File: src/rtl/uart_pkg.sv
// Shared state encoding and line constants for the UART transmit path.
package uart_pkg;

   typedef enum logic [2:0] {IDLE, START, DATA, PARITY, STOP} uart_tx_st_e;

   localparam int   UART_DATA_W   = 8;
   localparam logic UART_IDLE_LVL = 1'b1;

endpackage

File: src/rtl/uart_baud_gen.sv
// Baud tick generator: divider value captured at frame start, counter runs 0..comp_q and wraps.
module uart_baud_gen #(
   parameter int div_w = 16
) (
   input  logic             clk,
   input  logic             rstn,
   input  logic             load,
   input  logic             clear,
   input  logic [div_w-1:0] comp,
   output logic             tick
);

   logic [div_w-1:0] comp_q;
   logic [div_w-1:0] cnt;

   assign tick = (cnt == comp_q);

   always_ff @(posedge clk or negedge rstn) begin
      if (!rstn) begin
         comp_q <= '0;
         cnt    <= '0;
      end else begin
         if (load) begin
            comp_q <= comp;
         end
         if (clear || tick) begin
            cnt <= '0;
         end else begin
            cnt <= cnt + 1'b1;
         end
      end
   end

endmodule

File: src/rtl/uart_tx_fifo_drain.sv
// UART transmitter that pops bytes from a TX fifo and serializes them (8N1 / 8N2).
// Define UART_TX_PARITY_EN to add the par_en/par_odd ports and a parity bit after the data.
module uart_tx_fifo_drain
   import uart_pkg::*;
#(
   parameter int div_w = 16
) (
   input  logic             clk,
   input  logic             rstn,
   input  logic             tr_en,
   input  logic [div_w-1:0] comp,
   input  logic             stop_bits,
   input  logic             fifo_emp,
   input  logic [7:0]       rd,
`ifdef UART_TX_PARITY_EN
   input  logic             par_en,
   input  logic             par_odd,
`endif
   output logic             re,
   output logic             uart_tx,
   output logic             busy,
   output logic             tx_done
);

   uart_tx_st_e            state;
   uart_tx_st_e            state_next;
   logic [UART_DATA_W-1:0] shift_reg;
   logic [2:0]             bit_cnt;
   logic                   stop2_q;
   logic                   stop_cnt;
   logic                   tick;
   logic                   clear;
   logic                   line_lvl;
   logic                   pop;
`ifdef UART_TX_PARITY_EN
   logic                   par_en_q;
   logic                   par_q;
`endif

   // Counter restarts on every state change, and is held at zero while idle.
   assign clear = (state_next != state) || (state == IDLE);
   assign busy  = (state != IDLE);
   assign pop   = (state == IDLE) && tr_en && !fifo_emp;

   uart_baud_gen #(.div_w(div_w)) u_baud (
      .clk   (clk),
      .rstn  (rstn),
      .load  (pop),
      .clear (clear),
      .comp  (comp),
      .tick  (tick)
   );

   always_ff @(posedge clk or negedge rstn) begin
      if (!rstn) begin
         state <= IDLE;
      end else begin
         state <= state_next;
      end
   end

   always_comb begin
      state_next = state;
      re         = 1'b0;
      tx_done    = 1'b0;
      line_lvl   = UART_IDLE_LVL;
      case (state)
         IDLE: begin
            re = pop;
            if (pop) begin
               state_next = START;
            end
         end
         START: begin
            line_lvl = 1'b0;
            if (tick) begin
               state_next = DATA;
            end
         end
         DATA: begin
            line_lvl = shift_reg[0];
            if (tick && (bit_cnt == 3'd7)) begin
`ifdef UART_TX_PARITY_EN
               state_next = par_en_q ? PARITY : STOP;
`else
               state_next = STOP;
`endif
            end
         end
`ifdef UART_TX_PARITY_EN
         PARITY: begin
            line_lvl = par_q;
            if (tick) begin
               state_next = STOP;
            end
         end
`endif
         STOP: begin
            if (tick && (!stop2_q || stop_cnt)) begin
               tx_done    = 1'b1;
               state_next = IDLE;
            end
         end
         default: state_next = IDLE;
      endcase
   end

   // Line level is registered from the current state, so it trails the state by one clock.
   always_ff @(posedge clk or negedge rstn) begin
      if (!rstn) begin
         uart_tx   <= UART_IDLE_LVL;
         shift_reg <= '0;
         bit_cnt   <= '0;
         stop2_q   <= 1'b0;
         stop_cnt  <= 1'b0;
      end else begin
         uart_tx <= line_lvl;
         if (pop) begin
            shift_reg <= rd;
            bit_cnt   <= '0;
            stop2_q   <= stop_bits;
         end else if ((state == DATA) && tick) begin
            shift_reg <= shift_reg >> 1;
            bit_cnt   <= bit_cnt + 3'd1;
         end
         stop_cnt <= (state == STOP) && (tick || stop_cnt);
      end
   end

`ifdef UART_TX_PARITY_EN
   always_ff @(posedge clk or negedge rstn) begin
      if (!rstn) begin
         par_en_q <= 1'b0;
         par_q    <= 1'b0;
      end else if (pop) begin
         par_en_q <= par_en;
         par_q    <= par_odd ? ~^rd : ^rd;
      end
   end
`endif

endmodule

File: config.mk
export PLATFORM = ihp-sg13g2
export DESIGN_NAME = uart_tx_fifo_drain
export DESIGN_NICKNAME = d
export VERILOG_FILES = /design/src/rtl/uart_pkg.sv /design/src/rtl/uart_baud_gen.sv /design/src/rtl/uart_tx_fifo_drain.sv
export SDC_FILE = /design/constraint.sdc
export NUM_CORES = 1
export LEC_CHECK = 0
export BUFFER_PORTS_ARGS = -buffer_cell sg13g2_buf_4
export CAP_MARGIN = 30
export CORE_MARGIN = 24
export CORE_UTILIZATION = 45
export DETAILED_ROUTE_END_ITERATION = 6
export PLACE_DENSITY_LB_ADDON = 0.08
export SLEW_MARGIN = 30
export SYNTH_ARGS = -nofsm -noshare
export SYNTH_HDL_FRONTEND = slang
export SYNTH_HIERARCHICAL = 1
export SYNTH_SLANG_ARGS = --single-unit
File: constraint.sdc
create_clock -name clk -period 1.7 [get_ports clk]
set_input_delay 0.34 -clock clk [delete_from_list [all_inputs] [get_ports clk]]
set_output_delay 0.34 -clock clk [all_outputs]
set_load 0.01 [all_outputs]
==> results.yml, run 1 <==
status:
  outcome: "finished with violations"
  violations: "setup timing"
synth:
  synth_cells: 219
  post-synth-top-count-cell: "dfrbpq_1"
  synth.area.top_cells: "dfrbpq_1, xnor2_1, mux2_1"
  synth_top_area_share_pct: 55.7
  seq_area_frac_synth_pct: 55.7
  yosysTopAreaCell: "dfrbpq_1"
  syn_avg_cell_area_um2: 19.7
  synthFlopType: "dfrbpq_1"
  synth-seq-cells: 49
  yosysWarnings: 4
  synth.net_count: 248
  ys_types: 30
  synth_common_cells: "dfrbpq_1, xnor2_1, mux2_1, nor3_1, inv_1"
  synthesis.area_mm2: 0.00431
hold_path:
  worstHoldPathCells: 3
  min-delay-start: "stop_bits"
  hold_path_end: "stop2_q$_DFFE_PN0P_"
  hold_path.class: "in -> reg"
setup_path:
  critPathBufInv: 3
  path_cells: "xnor2_1 > nand4_1 > buf_1 > nor4_2 > buf_2 > o21ai_1 > nor2b_1 > buf_4"
  worstPathRequired_ps: 1360
  critical-path-max-stage-delay_ps: 220
  cp.arrival_ps: 1410
  rrSetupSlack_ps: -50
  r2r_cells: 13
  crit_fanout: 2
  crit_path_top_delay_cell: "nand4_1"
  critical_path.top_delay_family: "simple AND/OR/NAND/NOR gates"
  criticalPathCategory: "reg -> out"
  crit_path_end_kind: "output pin"
  reg2reg_from: "u_baud/comp_q[8]$_DFFE_PN0P_"
  r2r-end: "u_baud/cnt[3]$_DFF_PN0_"
  critPathLaunchType: "flop"
clock_network:
  clock-sinks: 49
  cts_hold_buf: 0
  clock_latency_ps: 230
  cts_inserted_buffers: 9
  clockRootBuffer: "buf_4"
  cts_buffer_depth: 2
  h-tree-depth: 3
  path_clk_slew_ps: 50
  cts_tree: "built"
placement:
  portBuffers: 32
  hpwlAfterDp_um: 5420
  gp_congestion: 0.484
power_and_ir_drop:
  p_clk_share_pct: 13.1
  ir_drop_mv: 6.01
  power_frac_seq_pct: 63.4
  p_leak_nw: 267
  pwr-share-comb_pct: 23.5
  power_density_mw_per_mm2: 649
  p_sw_share_pct: 21.8
  intPower_mw: 2.78
  p_switching_mw: 0.775
timing:
  setup_viol: 15
  whs_ps: 274
  relSlewSlack_pct: 89.8
  tightestPinTransition_ps: 255
  final.min_clock_period_ps: 1750
  drv_fanout: 0
  maxClockFrequency_mhz: 571
  rsz0062_at_grt: "yes"
  hold_viol_final: 0
  timing.final.ws_setup_ps: -50.2
  fin_crit_sh_pct: 103
  drv_slew: 0
  skew_ps: 6.64
die:
  rows: 25
  initial_core_util_pct: 46.8
  tapCellCount: 0
  die-area_mm2: 0.0213
  die_w_um: 146
  fp.dieH_um: 146
  pin_count: 33
  coreArea_mm2: 0.00921
drt:
  drc: 0
  wl_per_cell_um: 24.7
  routed_wl_um: 8030
  first_iter_violations: 113
  final_antenna_net_count: 0
  dr.pass1.iters: 7
  via_count: 1911
  viasPerCell: 5.88
layout:
  fin_util_pct: 59.5
  diodes: 0
  fin_nets: 349
  drive_above_1_share_pct: 25.2
  area_growth_pct: 27.1
global_routing:
  grt_max_degree: 9
  grt_pass1_wl_um: 12500
  grt_usage_pct: 5.24
  first_global_vias: 2041
  grt-ovfl-total: 0
  antenna_found_initial: 0
run:
  cap_violations: 0
## worst reg2reg max path: stages (launching register included)
cell,delay (ps)
dfrbpq_1,210
xnor2_1,100
nand4_1,220
buf_1,130
nor4_2,150
buf_1,100
buf_2,80
nand4_1,110
nand2_1,70
o21ai_1,50
a22oi_1,150
buf_2,130
buf_8,90
nor3_1,40
## worst max-delay path by stage
| stage | cells after the start | slack [ps] | endpoint | startpoint |
|---|---|---|---|---|
| floorplan | 10 | 20 | u_baud/cnt[10]$_DFF_PN0_ | u_baud/cnt[8]$_DFF_PN0_ |
| global placement | 9 | 60 | u_baud/cnt[8]$_DFF_PN0_ | u_baud/cnt[8]$_DFF_PN0_ |
| detailed placement | 9 | 50 | u_baud/cnt[8]$_DFF_PN0_ | u_baud/cnt[8]$_DFF_PN0_ |
| CTS | 19 | -1 | u_baud/cnt[10]$_DFF_PN0_ | u_baud/comp_q[1]$_DFFE_PN0P_ |
| global route | 8 | -210 | tx_done | u_baud/comp_q[8]$_DFFE_PN0P_ |
| finish | 8 | -50 | tx_done | u_baud/comp_q[8]$_DFFE_PN0P_ |
## layout make-up
type                    count  area (µm²)
clock buffers               9         131
inverters                  16        92.5
clock inverters             7        38.1
multi-input cells         147        1830
repair buffers             97         971
flip-flops and latches     49        2420
fillers                   479        3730
## power groups by stage
stage          combinational, mW  clock [mW]  sequential [mW]
5_1_grt                    0.921       0.536             2.29
3_5_place_dp               0.600           0             2.27
6_report                   0.835       0.467             2.25
3_3_place_gp               0.594           0             2.27
2_1_floorplan              0.430           0             2.22
4_1_cts                    0.736       0.487             2.25
## per-layer routing
layer   global-route usage, %  wire length, µm  vias up
Metal5                      0                0        -
Metal4                      0              128        0
Metal3                   8.52             3670       27
Metal2                   12.9             4230      875
Metal1                      -                -     1009
## cell families (layout without fill, tap and decap cells)
family | Yosys count | after routing | synth area share (%)
multiplexers | 18 | 18 | 7.57
buffers and inverters | 23 | 129 | 4.12
AND/OR/NAND/NOR | 71 | 71 | 15.8
flip-flops | 49 | 49 | 55.7
AO/OA/AOI/OAI | 27 | 27 | 6.39
XOR/XNOR | 31 | 31 | 10.4
## cells in the final DEF (no fill, tap or decap), drive strengths merged
cell,count
xor2,8
buf,106
nand2,11
and4,1
or2,1
and2,3
inv,23
mux2,18
a22oi,9
a21oi,2
nand4,10
nor2b,4
nor2,8
dfrbpq,49
a21o,1
a221oi,2
xnor2,23
nor3,18
or3,3
nand3,7
o21ai,13
nor4,3
nand2b,2
## repair_timing
| action | CTS | global route |
|---|---|---|
| endpoints found under the setup margin | 1 | 29 |
| setup buffers | 35 | 14 |
| pin swaps | 5 | 21 |
| gates resized for setup | 6 | 27 |
## metrics by stage
step                      TNS [ps]  instance area, µm²  total power [mW]  std cells  worst slack (ps)
final                         -415                5480              3.56        325             -50.2
after global routing         -3130                5480              3.74        325              -207
after CTS                    -1.06                5310              3.47        319             -1.06
after detailed placement         0                4870              2.87        268              52.0
after global placement           0                4870              2.86        268              57.4
after floorplan                  0                4310              2.65        219              15.6
No activity file was read; power rests on OpenSTA's default activity.
==> run 2: changes to the inputs <==
--- a/config.mk
+++ b/config.mk
@@ -5,6 +5,7 @@
 export SDC_FILE = /design/constraint.sdc
 export NUM_CORES = 1
 export LEC_CHECK = 0
+export ABC_AREA = 1
 export BUFFER_PORTS_ARGS = -buffer_cell sg13g2_buf_4
 export CAP_MARGIN = 30
 export CORE_MARGIN = 24
==> run 2 against run 1 <==
The flow now finishes without violations. Sequential share of layout area up 3.2 points. Highest routed layer unchanged. Largest power group unchanged. Largest cell class unchanged. Critical path depth down 1. Via count down 5.8%. Synthesized area down 1.7%.
==> results.yml, run 2 <==
power_and_ir_drop:
  ir_drop_mv: 5.76
  power_frac_seq_pct: 73.9
  p_switching_mw: 0.285
  p_leak_nw: 278
  p_sw_share_pct: 14.1
  intPower_mw: 1.73
  power_density_mw_per_mm2: 395
  pwr-share-comb_pct: 2.7
  p_clk_share_pct: 23.4
setup_path:
  crit_fanout: 3
  path_cells: "inv_4 > a22oi_1 > nand4_1 > nor4_2 > o21ai_1 > nor2_1 > buf_4"
  crit_path_top_delay_cell: "dfrbpq_2"
  critPathLaunchType: "flop"
  critPathBufInv: 2
  crit_path_end_kind: "output pin"
  criticalPathCategory: "reg -> out"
  critical_path.top_delay_family: "simple AND/OR/NAND/NOR gates"
  cp.arrival_ps: 1270
  worstPathRequired_ps: 1360
  r2r_cells: 10
  critical-path-max-stage-delay_ps: 220
  crit_cells: 7
die:
  initial_core_util_pct: 46.3
  tapCellCount: 0
  die_w_um: 145
  pin_count: 33
  die-area_mm2: 0.0210
  fp.dieH_um: 145
  coreArea_mm2: 0.00916
  rows: 25
layout:
  diodes: 0
  area_growth_pct: 20.5
  final_cells: 321
  drive_above_1_share_pct: 22.7
  final_common_cell: "buf_4"
  num-fill-cells: 517
  fin_nets: 345
  final_cell_mix: "buf_4, dfrbpq_1, inv_1, nand2_1, buf_1"
  final_cell_area_mm2: 0.00511
synth:
  synth.net_count: 276
  post-synth-top-count-cell: "dfrbpq_1"
  syn_avg_cell_area_um2: 17.2
  synthFlopType: "dfrbpq_1"
  ys_types: 24
  synth_common_cells: "dfrbpq_1, inv_1, nand2_1"
  synth_top_area_share_pct: 56.6
  synth-seq-cells: 49
  synth.area.top_cells: "dfrbpq_1, nand2_1, mux2_1"
  yosysTopAreaCell: "dfrbpq_1"
  synth_cells: 247
  yosysWarnings: 4
  synthesis.area_mm2: 0.00424
  seq_area_frac_synth_pct: 56.6
timing:
  drv_fanout: 0
  final.min_clock_period_ps: 1610
  hold_viol_final: 0
  skew_ps: 3.79
  maxClockFrequency_mhz: 620
  drv_slew: 0
  relSlewSlack_pct: 90.9
  rsz0062_at_grt: "yes"
  whs_ps: 265
  fin_crit_sh_pct: 94.9
  timing.final.ws_setup_ps: 86.3
  tns_ps: 0
  setup_viol: 0
  tightestPinTransition_ps: 229
drt:
  via_count: 1801
  viasPerCell: 5.61
  dr.pass1.iters: 4
  routed_wl_um: 7260
  drc: 0
  final_antenna_net_count: 0
  wl_per_cell_um: 22.6
  first_iter_violations: 74
clock_network:
  clock-sinks: 49
  h-tree-depth: 3
  clockRootBuffer: "buf_4"
  cts_hold_buf: 0
  path_clk_slew_ps: 50
  cts_inserted_buffers: 9
  cts_buffer_depth: 2
  clock_latency_ps: 230
  cts_tree: "built"
placement:
  portBuffers: 32
  gp_congestion: 0.485
  dpl_cell_area_mm2: 0.00487
  dp.cells: 300
  hpwlAfterDp_um: 5590
  place_ws_ps: 142
status:
  outcome: "finished clean"
hold_path:
  hold_path.class: "in -> reg"
  worstHoldPathCells: 3
global_routing:
  grt_usage_pct: 4.86
  grt_pass1_wl_um: 11600
  grt_max_degree: 9
  first_global_vias: 1954
  antenna_found_initial: 0
  grt-ovfl-total: 0
run:
  cap_violations: 0
[run 2: changes by cell type after synthesis, sizes merged, moves of 7 or more]
cell | before | now
nand3 | 7 | 18
xor2 | 8 | 1
nor2 | 8 | 24
inv | 16 | 34
xnor2 | 23 | 13
nand2 | 11 | 36
[run 2: cells by family after synthesis]
group                     share of synthesized area (%)
and+or+nand+nor                                    22.9
DFF                                                56.6
buffers and inverters                              5.65
AOI/OAI and AO/OA                                  4.88
xor gates and xnor gates                           4.79
muxes                                              5.14
[run 2: cell type report]
cell class                      instances  area, µm²  area share [%]
Inverter                               34        201            3.94
Sequential cell                        49       2420            47.3
Clock buffer                            9        131            2.56
Timing Repair Buffer                   63        711            13.9
Multi-Input combinational cell        159       1610            31.5
Clock inverter                          7       38.1           0.746
[run 2: metal layers]
layer   vias up  track usage (%)  routed length, µm
Metal1      988                -                  -
Metal2      807             11.9               3920
Metal3        6             8.00               3280
Metal4        0                0                 52
Metal5        -                0                  0
[run 2: worst reg2reg max path, delay by kind of cell, from the launching register on]
kind / cells / stage delay [ps]
and+or+nand+nor: 4 / 600
AOI/OAI and AO/OA: 2 / 160
DFF: 1 / 220
buffers and inverters: 4 / 480
[run 2: path summary, 6_finish.rpt]
check | from | end | slack [ps]
max reg2reg | u_baud/cnt[7]$_DFF_PN0_ | bit_cnt[0]$_DFFE_PN0P_ | 130
max | u_baud/cnt[7]$_DFF_PN0_ | tx_done | 90
min in group asynchronous | rstn | stop_cnt$_DFF_PN0_ | 310
max in group asynchronous | rstn | u_baud/comp_q[13]$_DFFE_PN0P_ | 920
min reg2reg | u_baud/cnt[0]$_DFF_PN0_ | u_baud/cnt[0]$_DFF_PN0_ | 280
min | comp[3] | u_baud/comp_q[3]$_DFFE_PN0P_ | 260
[run 2: repair_timing]
action / in CTS / in global routing
endpoints found under the setup margin: 1 / 24
pin swaps: 1 / 7
setup buffers: 1 / 4
resized for setup: 0 / 16
[run 2: through the flow]
stage / power [mW] / utilization, %
6_report: 2.02 / 55.8
5_1_grt: 2.07 / 55.8
4_1_cts: 2.03 / 55.1
3_5_place_dp: 1.56 / 53.2
3_3_place_gp: 1.56 / 53.2
2_1_floorplan: 1.51 / -
[run 2: power by group through the flow]
stage               Combinational, mW  Clock (mW)  Sequential [mW]
floorplan                    0.000922           0             1.51
global placement               0.0554           0             1.51
detailed placement             0.0556           0             1.51
CTS                            0.0557       0.483             1.49
global route                   0.0594       0.525             1.49
finish                         0.0546       0.471             1.49
==> run 3: changes to the inputs <==
--- a/config.mk
+++ b/config.mk
@@ -6,12 +6,13 @@
 export NUM_CORES = 1
 export LEC_CHECK = 0
 export ABC_AREA = 1
-export BUFFER_PORTS_ARGS = -buffer_cell sg13g2_buf_4
 export CAP_MARGIN = 30
 export CORE_MARGIN = 24
 export CORE_UTILIZATION = 45
 export DETAILED_ROUTE_END_ITERATION = 6
+export DONT_BUFFER_PORTS = 1
 export PLACE_DENSITY_LB_ADDON = 0.08
+export RECOVER_POWER = 25
 export SLEW_MARGIN = 30
 export SYNTH_ARGS = -nofsm -noshare
 export SYNTH_HDL_FRONTEND = slang
==> run 3 against run 2 <==
Final cell count fell by 14%. Non-clock buffer count shrank 46. Core utilization is 6.7 points lower. Count of clock-buffer cells in the layout stayed put. Worst hold slack got worse by 59 ps. Clock skew about the same. Critical path depth down 1. Final area fell by 12%. Wire length fell by 6.2%. Clock power about the same. Sequential share of layout area up 6.0 points. Critical endpoint unchanged. Highest routed layer unchanged.
==> results.yml, run 3 (synthesized netlist as in run 2, its figures left out) <==
status:
  outcome: "finished clean"
clock_network:
  cts_tree: "built"
  clock_latency_ps: 230
  clockRootBuffer: "buf_4"
  path_clk_slew_ps: 50
  clock-sinks: 49
  h-tree-depth: 3
  cts_buffer_depth: 2
  cts_inserted_buffers: 9
timing:
  setup_viol: 0
  tightestPinTransition_ps: 259
  maxClockFrequency_mhz: 634
  skew_ps: 4.05
  final.min_clock_period_ps: 1580
  drv_slew: 0
  fin_crit_sh_pct: 92.8
  hold_viol_final: 0
  timing.final.ws_setup_ps: 122
  relSlewSlack_pct: 89.7
  drv_fanout: 0
placement:
  gp_congestion: 0.488
  portBuffers: 0
  place_ws_ps: 76.1
  dp.cells: 256
  dpl_cell_area_mm2: 0.00430
  hpwlAfterDp_um: 5080
global_routing:
  grt_pass1_wl_um: 11000
  grt_usage_pct: 4.65
  grt_max_degree: 50
  first_global_vias: 1755
  antenna_found_initial: 0
  grt-ovfl-total: 0
layout:
  fin_nets: 299
  final_cell_mix: "dfrbpq_1, inv_1, nand2_1, nor2_1, nand3_1"
  final_cell_area_mm2: 0.00450
  diodes: 0
  fin_util_pct: 49.1
  drive_above_1_share_pct: 9.82
  final_common_cell: "dfrbpq_1"
  num-fill-cells: 548
  area_growth_pct: 6.12
  final_cells: 275
setup_path:
  path_cells: "xnor2_1 > nand4_1 > nor4_2 > buf_2 > o21ai_1 > nor2_2"
  r2r-end: "u_baud/cnt[3]$_DFF_PN0_"
  critPathLaunchType: "flop"
  crit_path_end_kind: "output pin"
  rrSetupSlack_ps: 160
  critPathBufInv: 1
  cp.arrival_ps: 1240
  criticalPathCategory: "reg -> out"
  critical-path-max-stage-delay_ps: 240
  r2r_cells: 12
  critical_path.top_delay_family: "simple AND/OR/NAND/NOR gates"
  reg2reg_from: "u_baud/cnt[14]$_DFF_PN0_"
  worstPathRequired_ps: 1360
  crit_path_top_delay_cell: "dfrbpq_1"
  crit_fanout: 5
power_and_ir_drop:
  power_density_mw_per_mm2: 435
  ir_drop_mv: 4.42
  total_power_mw: 1.96
  p_leak_nw: 307
die:
  coreArea_mm2: 0.00916
  die-area_mm2: 0.0210
  fp.dieH_um: 145
  die_w_um: 145
  initial_core_util_pct: 46.3
  rows: 25
  pin_count: 33
  tapCellCount: 0
drt:
  first_iter_violations: 77
  drc: 0
  dr.pass1.iters: 4
  routed_wl_um: 6810
  final_antenna_net_count: 0
  viasPerCell: 5.91
  via_count: 1626
  wl_per_cell_um: 24.8
hold_path:
  hold_path.class: "in -> async"
run:
  cap_violations: 0
run 3: timing repair:
| item | CTS | global route |
|---|---|---|
| setup buffers | 0 | 3 |
| pin swaps | 1 | 3 |
| hold buffers | 0 | 0 |
| gates resized for setup | 0 | 1 |
| setup endpoints to repair | 1 | 20 |
| endpoints found under the hold margin | 0 | 0 |
run 3: worst reg2reg max path: cells and delay by family, from the launching register on:
family	cells	stage delay [ps]
AO/OA/AOI/OAI	1	70
XOR/XNOR	1	120
buffers and inverters	4	440
flip-flops	1	240
AND/OR/NAND/NOR	6	560
run 3: worst max-delay path by stage:
stage	startpoint	endpoint	depth (start not counted)
6_report	u_baud/cnt[14]$_DFF_PN0_	tx_done	6
3_5_place_dp	u_baud/cnt[14]$_DFF_PN0_	u_baud/cnt[3]$_DFF_PN0_	11
2_1_floorplan	u_baud/cnt[14]$_DFF_PN0_	u_baud/cnt[8]$_DFF_PN0_	12
4_1_cts	u_baud/cnt[14]$_DFF_PN0_	tx_done	5
3_3_place_gp	u_baud/cnt[14]$_DFF_PN0_	u_baud/cnt[3]$_DFF_PN0_	11
5_1_grt	u_baud/cnt[7]$_DFF_PN0_	u_baud/cnt[8]$_DFF_PN0_	13
run 3: layer usage:
metal,routed length (µm),vias up,GRT usage (%)
Metal5,0,-,0
Metal4,69,0,0
Metal3,3100,19,7.40
Metal2,3640,711,11.7
Metal1,-,896,-
run 3: where the power goes:
part | switching (mW) | internal [mW] | total, mW
Clock | 0.260 | 0.208 | 0.468
Sequential | 0 | 1.49 | 1.49
Combinational | 0.000435 | 0.000517 | 0.000976
Total | 0.261 | 1.70 | 1.96
run 3: area by class of cell:
class | instances | area, µm² | area share (%)
Sequential cell | 49 | 2400 | 53.4
Multi-Input combinational cell | 159 | 1610 | 35.9
Clock buffer | 9 | 131 | 2.90
Inverter | 34 | 189 | 4.20
Clock inverter | 7 | 38.1 | 0.847
Timing Repair Buffer | 17 | 127 | 2.82
run 3: through the flow:
stage,hold slack (ps),setup TNS [ps]
global placement,288,0
global route,189,-24.1
finish,205,0
floorplan,258,0
detailed placement,289,0
CTS,195,0
